$ cat src/rtl/fetch_unit.sv
// Instruction fetch unit: keeps one memory read outstanding, delivers fetched
// words to the IR with zero bubbles, buffers one word while the IR is stalled,
// and drains reads that a redirect cancelled before restarting at the target.
module fetch_unit #(
  parameter logic [15:0] RESET_PC = 16'h0000
) (
  input  logic        clk,
  input  logic        reset,
  input  logic        stall,
  input  logic        redirect,
  input  logic [15:0] redirect_pc,
  input  logic        mem_resp,
  input  logic [15:0] mem_rdata,
  output logic        mem_read,
  output logic [15:0] mem_address,
  output logic        ir_load,
  output logic [15:0] ir_data,
  output logic [15:0] ir_pc
);

  typedef enum logic [1:0] {
    StFetch,
    StHold,
    StDiscard
  } state_e;

  localparam logic [15:0] PcMask = 16'hFFFE;

  state_e      state_q, state_d;
  logic [15:0] pc_q, pc_d;
  logic [15:0] buffer_q, buffer_d;
  logic [15:0] discard_addr_q, discard_addr_d;

  logic [15:0] redirect_target;
  logic [15:0] pc_inc;

  // Raw outputs before the reset gate.
  logic        mem_read_c;
  logic [15:0] mem_address_c;
  logic        ir_load_c;
  logic [15:0] ir_data_c;
  logic [15:0] ir_pc_c;

  assign redirect_target = redirect_pc & PcMask;
  assign pc_inc          = pc_q + 16'd2;

  // State registers; reset abandons any outstanding access.
  always_ff @(posedge clk or posedge reset) begin
    if (reset) begin
      state_q        <= StFetch;
      pc_q           <= RESET_PC & PcMask;
      buffer_q       <= 16'h0000;
      discard_addr_q <= 16'h0000;
    end else begin
      state_q        <= state_d;
      pc_q           <= pc_d;
      buffer_q       <= buffer_d;
      discard_addr_q <= discard_addr_d;
    end
  end

  // Next-state and output decode; redirect outranks stall and mem_resp.
  always_comb begin
    state_d        = state_q;
    pc_d           = pc_q;
    buffer_d       = buffer_q;
    discard_addr_d = discard_addr_q;
    mem_read_c     = 1'b0;
    mem_address_c  = pc_q;
    ir_load_c      = 1'b0;
    ir_data_c      = 16'h0000;
    ir_pc_c        = 16'h0000;

    unique case (state_q)
      StFetch: begin
        mem_read_c    = 1'b1;
        mem_address_c = pc_q;
        if (redirect) begin
          pc_d = redirect_target;
          if (!mem_resp) begin
            // Read still in flight: remember its address so it stays stable.
            discard_addr_d = pc_q;
            state_d        = StDiscard;
          end
        end else if (mem_resp) begin
          if (stall) begin
            buffer_d = mem_rdata;
            state_d  = StHold;
          end else begin
            ir_load_c = 1'b1;
            ir_data_c = mem_rdata;
            ir_pc_c   = pc_q;
            pc_d      = pc_inc;
          end
        end
      end

      StHold: begin
        if (redirect) begin
          pc_d    = redirect_target;
          state_d = StFetch;
        end else if (!stall) begin
          ir_load_c = 1'b1;
          ir_data_c = buffer_q;
          ir_pc_c   = pc_q;
          pc_d      = pc_inc;
          state_d   = StFetch;
        end
      end

      StDiscard: begin
        mem_read_c    = 1'b1;
        mem_address_c = discard_addr_q;
        if (redirect) begin
          pc_d = redirect_target;
        end
        if (mem_resp) begin
          state_d = StFetch;
        end
      end

      default: begin
        state_d = StFetch;
      end
    endcase
  end

  // Reset is asynchronous, so the request and IR strobe are gated directly.
  assign mem_read    = mem_read_c & ~reset;
  assign mem_address = mem_address_c;
  assign ir_load     = ir_load_c & ~reset;
  assign ir_data     = ir_load ? ir_data_c : 16'h0000;
  assign ir_pc       = ir_load ? ir_pc_c : 16'h0000;

`ifndef SYNTHESIS
  a_idle_zero : assert property (@(posedge clk)
      !ir_load |-> (ir_data == 16'h0000 && ir_pc == 16'h0000));
  a_redirect_blocks_load : assert property (@(posedge clk) redirect |-> !ir_load);
`endif

endmodule

$ cat config.mk
export PLATFORM = asap7
export DESIGN_NAME = fetch_unit
export DESIGN_NICKNAME = d
export VERILOG_FILES = /design/src/rtl/fetch_unit.sv
export SDC_FILE = /design/constraint.sdc
export NUM_CORES = 1
export LEC_CHECK = 0
export BUFFER_PORTS_ARGS = -buffer_cell BUFx2_ASAP7_75t_R
export CORE_ASPECT_RATIO = 1.1
export CORE_MARGIN = 3
export CORE_UTILIZATION = 55
export CORNER = TC
export DETAILED_ROUTE_END_ITERATION = 10
export HOLD_SLACK_MARGIN = 2.0
export PLACE_DENSITY = 0.82
export SLEW_MARGIN = 20
export SYNTH_ARGS = -nofsm -noshare
export SYNTH_HDL_FRONTEND = slang
export SYNTH_SLANG_ARGS = --single-unit
$ cat constraint.sdc
# times in ps, capacitances in fF
create_clock -name clk -period 730 [get_ports clk]
set_input_delay 73 -clock clk [delete_from_list [all_inputs] [get_ports clk]]
set_output_delay 73 -clock clk [all_outputs]
set_load 2 [all_outputs]
==> qor.yml <==
synthToLayoutAreaGrowth_pct: 17.6
cts_sinks: 48
syn_inst: 354
cts_made_buffers: 5
viasPerCell: 7.01
syn_area_per_cell_um2: 0.134
routedWlPerCell_um: 2.20
cp.required_ps: 657
crit_path_end_kind: "output pin"
path_class: "register to output pin"
fin_skew_ps: 5.30
synth_area_leaders: "DFFASRHQNx1 (38%), OA21x2 (6.7%), AO22x1 (6.1%)"
cap_viol_max_count: 0
io_buffers: 83
place.gp.congestion: 0.514
gr-total-overflow: 0
yosys_warnings: 1
period_share_pct: 79.4
min_path_type: "input pin to register"
drt-pass1-iter-count: 4
yosysTopAreaCell: "DFFASRHQNx1"
hold_start: "mem_rdata[3]"
die_height_um: 15.7
cts_root_buf: "BUFx2"
cts_tree: "built"
hpwl_um: 890
finalHoldViolations: 0
final_common_cell: "BUFx2"
setup-tns-final_ps: 0
grt_pass1_vias: 3275
grtUsagem3_pct: 11.1
clk_latency_ps: 58
drive_gt1_share_pct: 36.3
final_cell_mix: "BUFx2 (88), DFFASRHQNx1 (48), TIEHIx1 (48)"
track_usage_pct: 5.88
power.density_mw_per_mm2: 3920
clkSlewWorstSetupHoldPaths_ps: 44
grt_pass1_wl_um: 1790
num_vias: 3717
rsz0062_at_grt: "no"
post-route-drc-count: 0
cts_buffer_depth: 2
synth-seq-cells: 48
setup_viol: 0
cp_max_fo: 25
leakagePower_nw: 38.1
n_antenna_cell: 0
grt_max_degree: 67
nets: 496
critPathLaunchType: "register"
drtIter0Drc: 115
arrival_ps: 506
yosysSeqAreaShare_pct: 38.4
io_pins: 87
initial_core_util_pct: 56.9
synth.top_cell.area_share_pct: 38.4
synth_cell_types: 31
timing.fmax_mhz: 1730
cts_hold_buf: 0
num_rows: 35
dieArea_um2: 234
synth-main-ff-cell: "DFFASRHQNx1"
wl_um: 1170
use_m2_pct: 12.5
worstMarginPinSlew_ps: 237
core_um2: 83.2
timing.rr.start: "state_q[0]$_DFFE_PP0P_"
postCtsSetupBuffers: 0
slew_headroom_pct: 25.9
die_w_um: 14.8
grt_busiest_layer: "M2"
status: "completed"
postRouteAntennaNets: 0
synth_area_um2: 47.4
crit_start: "state_q[0]$_DFFE_PP0P_"
cts.repair.resized: 0
cts_max_level: 2
finalCriticalPeriod_ps: 579
synthArstFlopShare_pct: 100
finalMaxSlewViolations: 0
peakVddDrop_mv: 1.42
m4_usage_pct: 2.49
worst_hold_slack_ps: 30.6
[report_power, final]
| part | switching [mW] | internal [mW] |
|---|---|---|
| Combinational | 0.0354 | 0.0365 |
| Sequential | 0.0186 | 0.0888 |
| Clock | 0.0256 | 0.0131 |
| Total | 0.0797 | 0.138 |
[cells in the mapped netlist, drive strengths merged (2+ instances only)]
| master | instances |
|---|---|
| AND2 | 23 |
| AND3 | 18 |
| AND4 | 2 |
| AO21 | 5 |
| AO22 | 22 |
| AO221 | 8 |
| AO32 | 7 |
| AOI21 | 21 |
| AOI22 | 4 |
| AOI221 | 5 |
| BUF | 35 |
| DFFASRHQN | 48 |
| INV | 38 |
| NAND2 | 33 |
| NOR2 | 20 |
| OA21 | 31 |
| OA211 | 10 |
| OA22 | 2 |
| OAI21 | 2 |
| OR2 | 4 |
| OR3 | 3 |
| OR4 | 7 |
| OR5 | 2 |
[cell type report]
type	count	area (um^2)
clock inverter	2	0.175
sequential	48	18.2
clock buffer	6	0.539
fill	487	27.5
inverter	38	1.68
timing repair buffer	85	6.23
tap	70	2.04
tie	50	2.19
multi-input combinational	231	24.6
[cell families (layout without fill, tap and decap cells)]
family | Yosys count | count (layout) | synth area share, %
buffers and inverters | 73 | 131 | 9.36
flip-flops | 48 | 48 | 38.4
AO/OA/AOI/OAI | 119 | 119 | 30.8
other | 2 | 50 | 0.185
AND/OR/NAND/NOR | 112 | 112 | 21.2
[metal layers]
layer	vias to the layer above	wire [um]
M6	0	0
M5	0	81
M2	1979	405
M7	-	0
M3	295	541
M1	1390	-
M4	53	139
[per-stage QoR]
| stage | utilization [%] | power, mW | std cells | instance area [um^2] | setup slack (ps) |
|---|---|---|---|---|---|
| 6_report | 66.9 | 0.218 | 530 | 55.7 | 151 |
| 3_5_place_dp | 66.1 | 0.182 | 522 | 55.0 | 223 |
| 4_1_cts | 66.9 | 0.219 | 530 | 55.7 | 154 |
| 3_3_place_gp | 66.1 | 0.181 | 522 | 55.0 | 230 |
| 5_1_grt | 66.9 | 0.226 | 530 | 55.7 | 128 |
| 2_1_floorplan | - | 0.168 | 402 | 49.5 | 400 |
[worst paths after layout]
path | to | slack (ps) | depth (start not counted)
max | ir_pc[9] | 151 | 5
min | buffer_q[3]$_DFFE_PP0P_ | 31 | 2
max reg2reg | buffer_q[12]$_DFFE_PP0P_ | 285 | 5
min reg2reg | discard_addr_q[8]$_DFFE_PP0P_ | 56 | 1
max in group asynchronous | pc_q[1]$_DFFE_PP0P_ | 626 | 3
min in group asynchronous | buffer_q[0]$_DFFE_PP0P_ | 65 | 3
[registers in the layout, indices dropped and copies added (netlist names)]
register	flops
buffer_q	16
pc_q	15
discard_addr_q	15
state_q	2
[critical path: stages (launching register included)]
cell and delay (ps):
DFFASRHQNx1 148, INVx1 71, AND3x1 62, OAI21x1 102, NOR2x1 27, BUFx2 30
(Power assumes the default switching activity.)
